`src/rtl/apb_pkg.sv`:
```
// rtl/apb_pkg.sv - state encoding and strobe constants shared by the APB master files
package apb_pkg;

  typedef enum logic [1:0] {
    IDLE   = 2'd0,
    SETUP  = 2'd1,
    ACCESS = 2'd2
  } state_t;

  localparam logic [3:0] STB_NONE = 4'b0000;
  localparam logic [3:0] STB_ALL  = 4'b1111;

endpackage

```
`src/rtl/apb_timeout.sv`:
```
// rtl/apb_timeout.sv - saturating ACCESS-cycle counter that flags an unanswered transfer
module apb_timeout #(
  parameter int TIMEOUT = 255
) (
  input  logic clk,
  input  logic rst,
  input  logic clear,
  input  logic enable,
  output logic expired
);

  localparam int CW = (TIMEOUT > 0) ? $clog2(TIMEOUT + 1) : 1;
  localparam logic [CW-1:0] MAX  = CW'(TIMEOUT);
  localparam logic [CW-1:0] LAST = (TIMEOUT > 0) ? CW'(TIMEOUT - 1) : '0;

  logic [CW-1:0] count;

  always_ff @(posedge clk or posedge rst) begin
    if (rst) begin
      count <= '0;
    end else if (clear) begin
      count <= '0;
    end else if (enable && (count != MAX)) begin
      count <= count + 1'b1;
    end
  end

  // count holds the number of ACCESS cycles already completed, so the
  // TIMEOUT-th cycle is the one where count has reached TIMEOUT-1.
  assign expired = (TIMEOUT != 0) && enable && (count >= LAST);

endmodule

```
`src/rtl/apb_master.sv`:
```
// rtl/apb_master.sv - bridges a valid/ready request port onto a single-outstanding APB bus
module apb_master
  import apb_pkg::*;
#(
  parameter int ADDR_WIDTH = 32,
  parameter int DATA_WIDTH = 32,
  parameter int TIMEOUT    = 255
) (
  input  logic                  pclk,
  input  logic                  prst,
  input  logic                  req_valid,
  output logic                  req_ready,
  input  logic [ADDR_WIDTH-1:0] req_addr,
  input  logic [DATA_WIDTH-1:0] req_wdata,
  input  logic                  req_write,
  input  logic [3:0]            req_stb,
  output logic                  rsp_valid,
  output logic [DATA_WIDTH-1:0] rsp_rdata,
  output logic                  rsp_err,
  output logic [ADDR_WIDTH-1:0] paddr,
  output logic [DATA_WIDTH-1:0] pdata,
  input  logic [DATA_WIDTH-1:0] prdata,
  output logic                  psel,
  output logic                  penable,
  output logic                  pwrite,
  output logic [3:0]            pstb,
  input  logic                  ready,
  input  logic                  perr
);

  state_t state, state_next;
  logic   accept;
  logic   expired;

  assign accept = req_valid && req_ready;

  always_ff @(posedge pclk or posedge prst) begin
    if (prst) begin
      state <= IDLE;
    end else begin
      state <= state_next;
    end
  end

  always_comb begin
    state_next = state;
    req_ready  = 1'b0;
    psel       = 1'b0;
    penable    = 1'b0;
    case (state)
      IDLE: begin
        req_ready = 1'b1;
        if (req_valid) state_next = SETUP;
      end
      SETUP: begin
        psel       = 1'b1;
        state_next = ACCESS;
      end
      ACCESS: begin
        psel    = 1'b1;
        penable = 1'b1;
        if (ready || expired) state_next = IDLE;
      end
      default: state_next = IDLE;
    endcase
  end

  apb_timeout #(
    .TIMEOUT(TIMEOUT)
  ) u_timeout (
    .clk    (pclk),
    .rst    (prst),
    .clear  (state == SETUP),
    .enable (state == ACCESS),
    .expired(expired)
  );

  // Bus fields only load on acceptance, so they stay stable through SETUP/ACCESS
  // and keep their last values while idle.
  always_ff @(posedge pclk or posedge prst) begin
    if (prst) begin
      paddr     <= '0;
      pdata     <= '0;
      pwrite    <= 1'b0;
      pstb      <= STB_NONE;
      rsp_valid <= 1'b0;
      rsp_rdata <= '0;
      rsp_err   <= 1'b0;
    end else begin
      rsp_valid <= 1'b0;
      if (accept) begin
        paddr  <= req_addr;
        pdata  <= req_wdata;
        pwrite <= req_write;
        pstb   <= req_write ? req_stb : STB_NONE;
      end
      if (state == ACCESS) begin
        if (ready) begin
          rsp_valid <= 1'b1;
          rsp_rdata <= pwrite ? '0 : prdata;
          rsp_err   <= perr;
        end else if (expired) begin
          rsp_valid <= 1'b1;
          rsp_rdata <= '0;
          rsp_err   <= 1'b1;
        end
      end
    end
  end

endmodule

```
`config.mk`:
```
export PLATFORM = asap7
export DESIGN_NAME = apb_master
export DESIGN_NICKNAME = d
export VERILOG_FILES = /design/src/rtl/apb_pkg.sv /design/src/rtl/apb_timeout.sv /design/src/rtl/apb_master.sv
export SDC_FILE = /design/constraint.sdc
export NUM_CORES = 1
export LEC_CHECK = 0
export BUFFER_PORTS_ARGS = -buffer_cell BUFx3_ASAP7_75t_R
export CAP_MARGIN = 20
export CORE_MARGIN = 1
export CORE_UTILIZATION = 40
export CORNER = BC
export DETAILED_ROUTE_END_ITERATION = 8
export PLACE_DENSITY = 0.67
export SLEW_MARGIN = 20
export SYNTH_ARGS = -nofsm -noshare
export SYNTH_HDL_FRONTEND = slang
export SYNTH_SLANG_ARGS = --single-unit
```
`constraint.sdc`:
```
# times in ps, capacitances in fF
create_clock -name pclk -period 310 [get_ports pclk]
set_clock_uncertainty 10 [all_clocks]
set_input_delay 62 -clock pclk [delete_from_list [all_inputs] [get_ports pclk]]
set_output_delay 62 -clock pclk [all_outputs]
set_load 1 [all_outputs]
```
# Yosys cells after proc, flatten, opt, wreduce, memory -nomap -nowiden
# Index checks and enable logic that the tools add are counted.
# W data, S select, Z words.
[totals]
regBits = 113
wordCells = 43
[classes]
addsub = 1
muxes = 17
n_reduce_logical = 10
magnitude_cmp = 1
eq_ne = 5
[op_table]
columns = ["op", "n"]
rows = [
  ["$mux W32", 3],
  ["$mux W8", 2],
  ["$add A8 B1 Y8 const B", 1],
  ["$ge A8 B8 Y1 const B", 1],
  ["$mux W1", 8],
  ["$ne A8 B8 Y1 const B", 1],
  ["$pmux W2 S3", 1],
  ["$mux W2", 2],
  ["$mux W4", 1],
  ["$ne A2 B2 Y1 const B", 2],
  ["$reduce_and A2 Y1", 2],
  ["$reduce_bool A2 Y1", 2],
  ["$logic_and A1 B1 Y1", 3],
  ["$eq A2 B1 Y1 const B", 1],
  ["$eq A2 B2 Y1 const B", 1],
  ["$logic_not A2 Y1", 1],
  ["$reduce_or A2 Y1", 1],
  ["$logic_or A1 B1 Y1", 1],
]

# Longest topological paths before layout
# Gate-level depths: netlist of the first run.
[depth]
depth_word = 5
ltp_mapped = 7

# Cells and area by module
# A second synthesis of the first run with hierarchy kept.
[hier_totals]
hier_cells = 502
area_unflattened_um2 = 74.125
[by_module_without_submodules]
columns = ["module", "seq_area_each_um2", "area_each_um2", "n_inst", "cells_each"]
rows = [
  ["apb_master", 39.803, 67.797, 1, 457],
  ["apb_timeout", 3.033, 6.328, 1, 45],
]

# Worst setup path after synthesis of the first run
# OpenSTA, ideal clock, no wires.
[synth_timing]
path_kind = "register to output"
from = "register state[0]"
to = "output port psel"
t_arrival_ps = 121.7
path_buffers = 1
stages_incl_launch_ff = 5
t_required_ps = 238.0
path_slack_ps = 116.3
cell_sequence = "DFFASRHQNx1 BUFx3 INVx1 AND2x2 OR2x2"
[synth_via]
elab_chain_cells = 3
word_cells_on_any_way = 4
classes_between = "2 x eq/ne; 1 x mux; 1 x reduce/logical"
[synth_lines]
columns = ["element", "line", "text"]
rows = [
  ["start, declared", "apb_master.sv:31", "state_t state, state_next;"],
  ["start signal, assigned", "apb_master.sv:41", "state <= state_next;"],
  ["$eq A2 B2 Y1 or $eq A2 B1 Y1 (tied branches)", "apb_master.sv:50", "case (state)"],
  ["$reduce_or A2 Y1 (no source line) *", "-", ""],
  ["$mux W1 *", "apb_master.sv:50", ""],
  ["end, declared", "apb_master.sv:23", "output logic psel,"],
]
# Every way passes the cells marked *; elsewhere a longest branch is shown, timed or not.

# Worst setup path after layout of the first run
# Ends and elaborated chain as after synthesis.

==> results of run 1 <==
==> worst max-delay path: cells and delay by family (launching register included) <==
kind / cells / cell delay [ps]
buffers and inverters: 2 / 47
flip-flops: 1 / 64
AND/OR/NAND/NOR: 2 / 46
==> logic make-up (layout without fill, tap and decap cells) <==
family,Yosys count,in the layout,synth area share [%]
buf+inv,139,366,9.94
simple gates,129,129,15.5
compound gates,116,116,18.2
flops,113,113,55.9
fa+ha+maj,2,2,0.343
other cells,1,113,0.0571
==> stage by stage <==
stage	std cells	util [%]	setup slack, ps
after global placement	905	54.4	82.5
after floorplan	612	-	29.1
after CTS	937	57.4	15.5
final	939	57.4	18.2
after detailed placement	905	54.4	81.8
after global routing	939	57.4	9.98
==> layer usage <==
| layer | global-route usage [%] | vias up | part of all wire [%] |
|---|---|---|---|
| M1 | - | 2130 | - |
| M2 | 20.0 | 3021 | 35 |
| M3 | 15.8 | 482 | 42 |
| M4 | 4.77 | 124 | 15 |
| M5 | 3.90 | 2 | 6.9 |
| M6 | 0 | 0 | 0 |
| M7 | 0 | - | 0 |
==> placed cells by master, fill, tap and decap left out, types with 2 or more instances in the layout <==
cell,instances
OR2x2,67
OA21x2,70
AND3x1,6
AO221x1,2
INVx3,4
AO21x1,6
BUFx6f,3
AO221x2,30
OR3x1,5
BUFx10,16
DFFASRHQNx1,113
BUFx12,5
OR4x1,4
NOR2x1,4
MAJx2,2
INVx1,110
INVx2,2
BUFx3,215
NAND2x2,2
TIEHIx1,113
BUFx2,5
AND2x2,33
AOI211x1,2
==> final timing paths <==
| check | from | to | slack, ps | cells past startpoint |
|---|---|---|---|---|
| worst min register to register | u_timeout.count[7] | u_timeout.count[7] | 35 | 1 |
| worst max-delay path | state[0] | psel | 18 | 4 |
| worst min-delay path | req_addr[9] | paddr[9] | 4 | 2 |
| worst max register to register | state[0] | paddr[0] | 75 | 4 |
| max in group asynchronous | prst | pdata[19] | 212 | 3 |
| min in group asynchronous | prst | u_timeout.count[7] | 6 | 2 |
==> layout make-up <==
type	count	area, um2	share of cell area (%)
clock inverters	6	0.481	0.451
flip-flops and latches	113	42.8	40.1
clock buffers	26	4.93	4.62
tie cells	113	4.94	4.63
multi-input cells	247	26.1	24.4
inverters	114	5.19	4.86
well taps	100	2.92	2.73
repair buffers	220	19.4	18.2
==> registers in the layout, summed over array words and instances, names as in the netlist <==
name and count:
rsp_rdata 32, rsp_valid 1, pdata 32, pwrite 1
rsp_err 1, u_timeout.count 8, state 2, paddr 32
pstb 4
==> power by group <==
part / internal (mW) / switching [mW] / total [mW]
Combinational: 0.875 / 0.609 / 1.48
Clock: 0.449 / 0.236 / 0.685
Sequential: 0.946 / 0.0900 / 1.04
==> run_results.csv, run 1 <==
group,metric,value,unit
outcome,status,"finished, final reports clean",
hold_path,hp-class,"in2reg",
timing,timing.final.crit_period,292,ps
route,m3WireLength,768,um
global_route,grt_pass1_vias,5648,
clocking,clk_pin_slew,11,ps
timing,finalCritPeriodShare,94.1,%
floorplan,io_pins,212,
timing,rsz0062_at_grt,"false",
route,wl,1810,um
synthesis,syn_area_per_cell,0.153,um2
route,antenna_left,0,
route,wl_m4,278,um
pwr,p_leak,58.7,nW
synthesis,synthCells,500,
synthesis,yosys_warnings,1,
timing,worst_pin_slew,157,ps
timing,whs,4.39,ps
floorplan,die_h,15.8,um
global_route,gr-total-overflow,0,
synthesis,ys_seq_area_share,55.9,%
timing,slew_headroom,51.1,%
global_route,track_usage,8.93,%
placed_design,dpl_cell_area,101,um2
placed_design,dpl.hpwl,1350,um
synthesis,synthArstFlopShare,100,%
worst_setup_path,critPathLaunchType,"flip-flop",
worst_setup_path,worst_path_max_delay_cell,"DFFASRHQNx1",
clocking,clock-root-buffer,"BUFx4",
synthesis,synth-main-ff-cell,"DFFASRHQNx1",
synthesis,synthDistinctLibCells,38,
synthesis,synth.most_common_cell,"DFFASRHQNx1",
worst_setup_path,cp.arrival,220,ps
global_route,grt_pass1_wl,2810,um
layout,final_net_count,932,
timing,fmax,3430,MHz
layout,antennaDiodeCount,0,
worst_setup_path,critPathCaptureType,"primary output",
route,drt-pass1-iter-count,4,
synthesis,synth_seq_cells,113,
layout,n_fill_cell,956,
placed_design,gp_congestion,0.568,
timing,tns,0,ps
route,wl_m2,636,um
route,viasPerCell,6.13,
route,routedWlPerCell,1.93,um
worst_setup_path,crit_required,238,ps
worst_setup_path,max_stage_delay,64,ps
timing,slew_violations,0,
floorplan,placeableCoreArea,186,um2
clocking,cts_num_sinks,113,
clocking,insertion_delay,60,ps
worst_setup_path,crit_chain,"INVx1 > AND2x2 > OR2x2 > BUFx3",
clocking,cts_setup_buffers,0,
global_route,grt_max_degree,70,
worst_setup_path,critPathMaxFanout,8,
floorplan,rows,50,
layout,final_cell_area,107,um2
pwr,vdd_drop_max,0.00585,V
floorplan,dieWidth,15.8,um
layout,syn2layout_area_growth,39.4,%
placed_design,io_buffers,211,
synthesis,yosysTopAreaCellShare,55.9,%
clocking,ctsResizeCount,0,
clocking,htree_levels,4,
synthesis,ys_top_cells_by_count,"113 x DFFASRHQNx1, 111 x INVx1, 70 x OA21x2",
clocking,clockBufferDepth,2,
clocking,ctsHoldBuffers,0,
route,drt_iter0_drc,156,
route,drc,0,
worst_setup_path,worstSetupPathType,"reg2out",
route,dr_total_vias,5759,
layout,drive_above_1_share,55.4,%
synthesis,netlist_area,76.6,um2
clocking,cts_tree,"built",
pwr,finalPower,3.21,mW
synthesis,yosysTopAreaCell,"DFFASRHQNx1",
floorplan,start_util,41.2,%
pwr,p_per_area,30000,nW/um2
synthesis,synth.top_cells.by_area,"DFFASRHQNx1 56%, OA21x2 9.3%, OR2x2 7.7%",
floorplan,die-area,251,um2
timing,finalHoldViolations,0,
clocking,cts_buffers,17,
timing,setup_viol,0,
job,cap_violations,0,
Note: power is estimated with default switching activity, not from simulation.
==> inputs of run 2 (changes only) <==
--- a/config.mk
+++ b/config.mk
@@ -7,7 +7,7 @@
 export LEC_CHECK = 0
 export BUFFER_PORTS_ARGS = -buffer_cell BUFx3_ASAP7_75t_R
 export CAP_MARGIN = 20
-export CORE_MARGIN = 1
+export CORE_MARGIN = 1.5
 export CORE_UTILIZATION = 40
 export CORNER = BC
 export DETAILED_ROUTE_END_ITERATION = 8
==> run_results.csv, run 2 (synthesized netlist as in run 1, its figures left out) <==
group,metric,value,unit
timing,finalCritPeriodShare,94.4,%
layout,layout_common_cells,"214 x BUFx3, 113 x DFFASRHQNx1, 113 x TIEHIx1, 110 x INVx1, 70 x OA21x2",
global_route,grt_util_m2,16.8,%
worst_setup_path,r2r-end,"paddr[19]",
global_route,use_m3,14.9,%
floorplan,io_pins,212,
timing,fmax,3420,MHz
layout,syn2layout_area_growth,39.1,%
route,drt_iter0_drc,128,
timing,rsz0062_at_grt,"false",
floorplan,dieWidth,16.8,um
clocking,cts_setup_buffers,0,
route,drc,0,
worst_setup_path,critPathLaunchType,"flip-flop",
timing,timing.final.crit_period,293,ps
worst_setup_path,cp.arrival,221,ps
worst_setup_path,crit_required,238,ps
global_route,track_usage,8.11,%
placed_design,io_buffers,211,
timing,worst_pin_slew,175,ps
route,routedWlPerCell,2.01,um
layout,final_common_cell,"BUFx3",
clocking,cts_tree,"built",
route,antenna_left,0,
floorplan,placeableCoreArea,187,um2
pwr,vdd_drop_max,0.00799,V
worst_setup_path,critPathCaptureType,"primary output",
job,cap_violations,0,
timing,finalHoldViolations,0,
layout,final_net_count,932,
outcome,status,"finished, final reports clean",
placed_design,place_inst,904,
worst_setup_path,worstSetupPathType,"reg2out",
layout,n_fill_cell,985,
global_route,m4_usage,4.54,%
route,wl,1890,um
worst_setup_path,critPathMaxFanout,8,
timing,tns,0,ps
pwr,p_per_area,29800,nW/um2
clocking,insertion_delay,60,ps
layout,top_regs,"paddr (32), pdata (32), rsp_rdata (32)",
worst_setup_path,reg2reg_depth,4,
route,viasPerCell,6.07,
layout,drive_above_1_share,55.4,%
clocking,cts_buffers,17,
global_route,grt_max_degree,70,
hold_path,hold-path-cell-count,2,
floorplan,die_h,16.8,um
global_route,grt_pass1_vias,5525,
route,dr_total_vias,5696,
route,drt-pass1-iter-count,4,
global_route,busiest_layer,"M2",
clocking,clockBufferDepth,2,
clocking,clk_pin_slew,12,ps
global_route,grt_pass1_wl,2920,um
hold_path,hold_end,"paddr[24]",
global_route,gr-total-overflow,0,
timing,setup_viol,0,
floorplan,rows,50,
clocking,htree_levels,4,
placed_design,gp_congestion,0.555,
layout,fin_cells,938,
timing,slew_violations,0,
clocking,clock-root-buffer,"BUFx4",
floorplan,die-area,283,um2
hold_path,hp-class,"in2reg",
timing,slew_headroom,45.3,%
worst_setup_path,r2r_start,"state[0]",
clocking,cts_num_sinks,113,
placed_design,dpl.hpwl,1430,um
hold_path,min-delay-start,"req_addr[24]",
pwr,p_leak,58.4,nW
worst_setup_path,ff2ff_setup_slack,68,ps
layout,antennaDiodeCount,0,
floorplan,start_util,41.0,%
[run 2: cell count changes in the layout (fill, tap and decap cells not counted), sizes merged]
cell,previous run,this run
BUF,246,244
INV,120,121
[run 2: per-stage QoR]
step / worst slack, ps / power (mW) / hold WS (ps) / instance area, um2 / util (%)
after global placement: 82.4 / 2.52 / 33.1 / 101 / 54.2
after floorplan: 29.1 / 2.04 / 30.4 / 81.5 / -
after CTS: 15.7 / 3.20 / 1.65 / 106 / 57.0
after global routing: 7.88 / 3.29 / 0.0969 / 107 / 57.1
final: 17.4 / 3.18 / 4.04 / 107 / 57.1
after detailed placement: 80.4 / 2.54 / 34.3 / 101 / 54.2
[run 2: cell type report]
type	count	area, um2	area share [%]
clock buffer	24	4.61	4.33
sequential	113	42.8	40.2
inverter	114	5.19	4.87
tie	113	4.94	4.64
tap	100	2.92	2.74
clock inverter	7	0.569	0.534
timing repair buffer	220	19.4	18.2
multi-input combinational	247	26.1	24.5
[run 2: what timing repair did]
item	CTS	global route
hold buffers	0	3
endpoints found under the hold margin	0	3
resized for setup	0	0
endpoints found under the setup margin	0	0
[run 2: worst max path at each step]
stage | slack [ps] | end | cells after the start | start
after floorplan | 29 | paddr[0] | 1 | prst
after global placement | 82 | psel | 4 | state[0]
after CTS | 16 | psel | 4 | state[0]
final | 17 | psel | 4 | state[0]
after detailed placement | 80 | psel | 4 | state[0]
after global routing | 8 | psel | 4 | state[0]
[run 2: where the power goes]
part / leakage [nW] / internal (mW) / total (mW) / switching, mW
clock network: 4.72 / 0.421 / 0.656 / 0.235
registers: 13.7 / 0.946 / 1.04 / 0.0898
logic: 40.0 / 0.875 / 1.48 / 0.610
[run 2: layer usage]
layer  vias to the layer above  share of wire [%]  routed length, um
M1                        2129                  -                  -
M7                           -                  0                  0
M2                        3019                 36                680
M4                         117                 13                251
M6                           0                  0                  0
M5                           0                7.1                134
M3                         431                 43                821
[run 2: critical path, cell delays in order (launching register included)]
cell	delay, ps
DFFASRHQNx1	65
INVx1	36
AND2x2	29
OR2x2	18
BUFx3	12
==> inputs of run 3 (changes only) <==
--- a/config.mk
+++ b/config.mk
@@ -12,6 +12,7 @@
 export CORNER = BC
 export DETAILED_ROUTE_END_ITERATION = 8
 export PLACE_DENSITY = 0.67
+export REMOVE_ABC_BUFFERS = 1
 export SLEW_MARGIN = 20
 export SYNTH_ARGS = -nofsm -noshare
 export SYNTH_HDL_FRONTEND = slang
==> run_results.csv, run 3 (synthesized netlist as in run 1, its figures left out) <==
group,metric,value,unit
outcome,status,"finished, final reports clean",
worst_setup_path,r2r_start,"state[0]",
timing,slew_violations,0,
timing,worst_pin_slew,184,ps
clocking,ctsHoldBuffers,0,
placed_design,place_inst,906,
pwr,p_per_area,30300,nW/um2
worst_setup_path,crit_path_start,"state[0]",
pwr,finalPower,3.24,mW
worst_setup_path,reg2reg_depth,6,
hold_path,hp-class,"in2reg",
pwr,p_seq_share,32.1,%
timing,slew_headroom,42.6,%
clocking,htree_levels,4,
worst_setup_path,cp.arrival,222,ps
floorplan,start_util,41.0,%
clocking,ctsResizeCount,0,
route,antenna_left,0,
worst_setup_path,critPathMaxFanout,8,
route,drt-pass1-iter-count,4,
placed_design,io_buffers,211,
layout,antennaDiodeCount,0,
floorplan,die_h,16.8,um
layout,top_regs,"paddr (32), pdata (32), rsp_rdata (32)",
hold_path,min-delay-start,"req_wdata[23]",
layout,syn2layout_area_growth,39.9,%
timing,tns,0,ps
timing,setup_viol,0,
clocking,insertion_delay,60,ps
pwr,p_int,2.31,mW
clocking,clockBufferDepth,2,
route,dr_total_vias,5700,
clocking,cts_num_sinks,113,
global_route,grt_pass1_vias,5754,
job,cap_violations,0,
layout,layout_common_cells,"217 x BUFx3, 113 x DFFASRHQNx1, 113 x TIEHIx1, 110 x INVx1, 70 x OA21x2",
hold_path,hold_end,"pdata[23]",
timing,timing.final.crit_period,294,ps
global_route,track_usage,8.17,%
timing,setup_ws,16.1,ps
layout,drive_above_1_share,55.5,%
global_route,grt_pass1_wl,2930,um
route,viasPerCell,6.06,
clocking,cts_setup_buffers,0,
layout,final_common_cell,"BUFx3",
worst_setup_path,critPathCaptureType,"primary output",
layout,final_core_util,57.4,%
floorplan,dieWidth,16.8,um
global_route,gr-total-overflow,0,
floorplan,die-area,283,um2
worst_setup_path,critPathLaunchType,"flip-flop",
global_route,grt_max_degree,70,
pwr,p_clk_share,22.2,%
route,drt_iter0_drc,171,
pwr,p_sw,0.936,mW
clocking,clock-root-buffer,"BUFx4",
floorplan,io_pins,212,
clocking,cts_tree,"built",
layout,final_cell_area,107,um2
placed_design,place_ws,78.8,ps
hold_path,hold-path-cell-count,2,
floorplan,rows,50,
clocking,cts_buffers,17,
floorplan,placeableCoreArea,187,um2
pwr,vdd_drop_max,0.00813,V
placed_design,dpl.hpwl,1450,um
pwr,combPwrFrac,45.8,%
pwr,p_leak,59.0,nW
timing,rsz0062_at_grt,"false",
worst_setup_path,worstSetupPathType,"reg2out",
route,drc,0,
route,wl,1910,um
pwr,swShare,28.9,%
timing,finalCritPeriodShare,94.8,%
route,routedWlPerCell,2.03,um
worst_setup_path,r2r-end,"pdata[28]",
timing,fmax,3400,MHz
layout,fin_cells,940,
layout,final_net_count,933,
worst_setup_path,ff2ff_setup_slack,65,ps
timing,finalHoldViolations,0,
timing,whs,3.56,ps
placed_design,gp_congestion,0.563,
clocking,clk_pin_slew,12,ps
placed_design,dpl_cell_area,101,um2
worst_setup_path,crit_required,238,ps
[run 3: cell count changes in the layout (fill, tap and decap cells not counted), sizes merged]
cell / previous run / this run
BUF: 244 / 248
INV: 121 / 119
[run 3: per-layer routing]
layer / wire (um) / vias up / GRT usage, %
M4: 169 / 179 / 3.38
M2: 619 / 3011 / 14.9
M7: 0 / - / 0
M1: - / 2132 / -
M5: 211 / 2 / 5.57
M3: 905 / 376 / 16.4
M6: 0 / 0 / 0
[run 3: worst max-delay path by stage]
stage	endpoint	slack, ps	cells past startpoint
2_1_floorplan	paddr[0]	-15	5
3_3_place_gp	psel	80	4
3_5_place_dp	psel	79	4
4_1_cts	psel	14	4
5_1_grt	psel	7	4
6_report	psel	16	4
[run 3: cell type report]
type                       instances  area, um2
clock buffer                      27       5.32
fill                             991       79.5
sequential                       113       42.8
tap                              100       2.92
multi-input combinational        247       26.1
inverter                         114       5.19
clock inverter                     5      0.394
tie                              113       4.94
timing repair buffer             221       19.4
[run 3: power by group through the flow]
stage	Combinational [mW]	Clock [mW]	Sequential, mW
after floorplan	0.934	0	1.05
after global placement	1.48	0	1.05
after detailed placement	1.49	0	1.05
after CTS	1.50	0.727	1.04
after global routing	1.55	0.747	1.05
final	1.48	0.720	1.04
[run 3: critical path: stages (launching register included)]
cell         delay (ps)
DFFASRHQNx1          65
INVx1                36
AND2x2               29
OR2x2                18
BUFx3                13
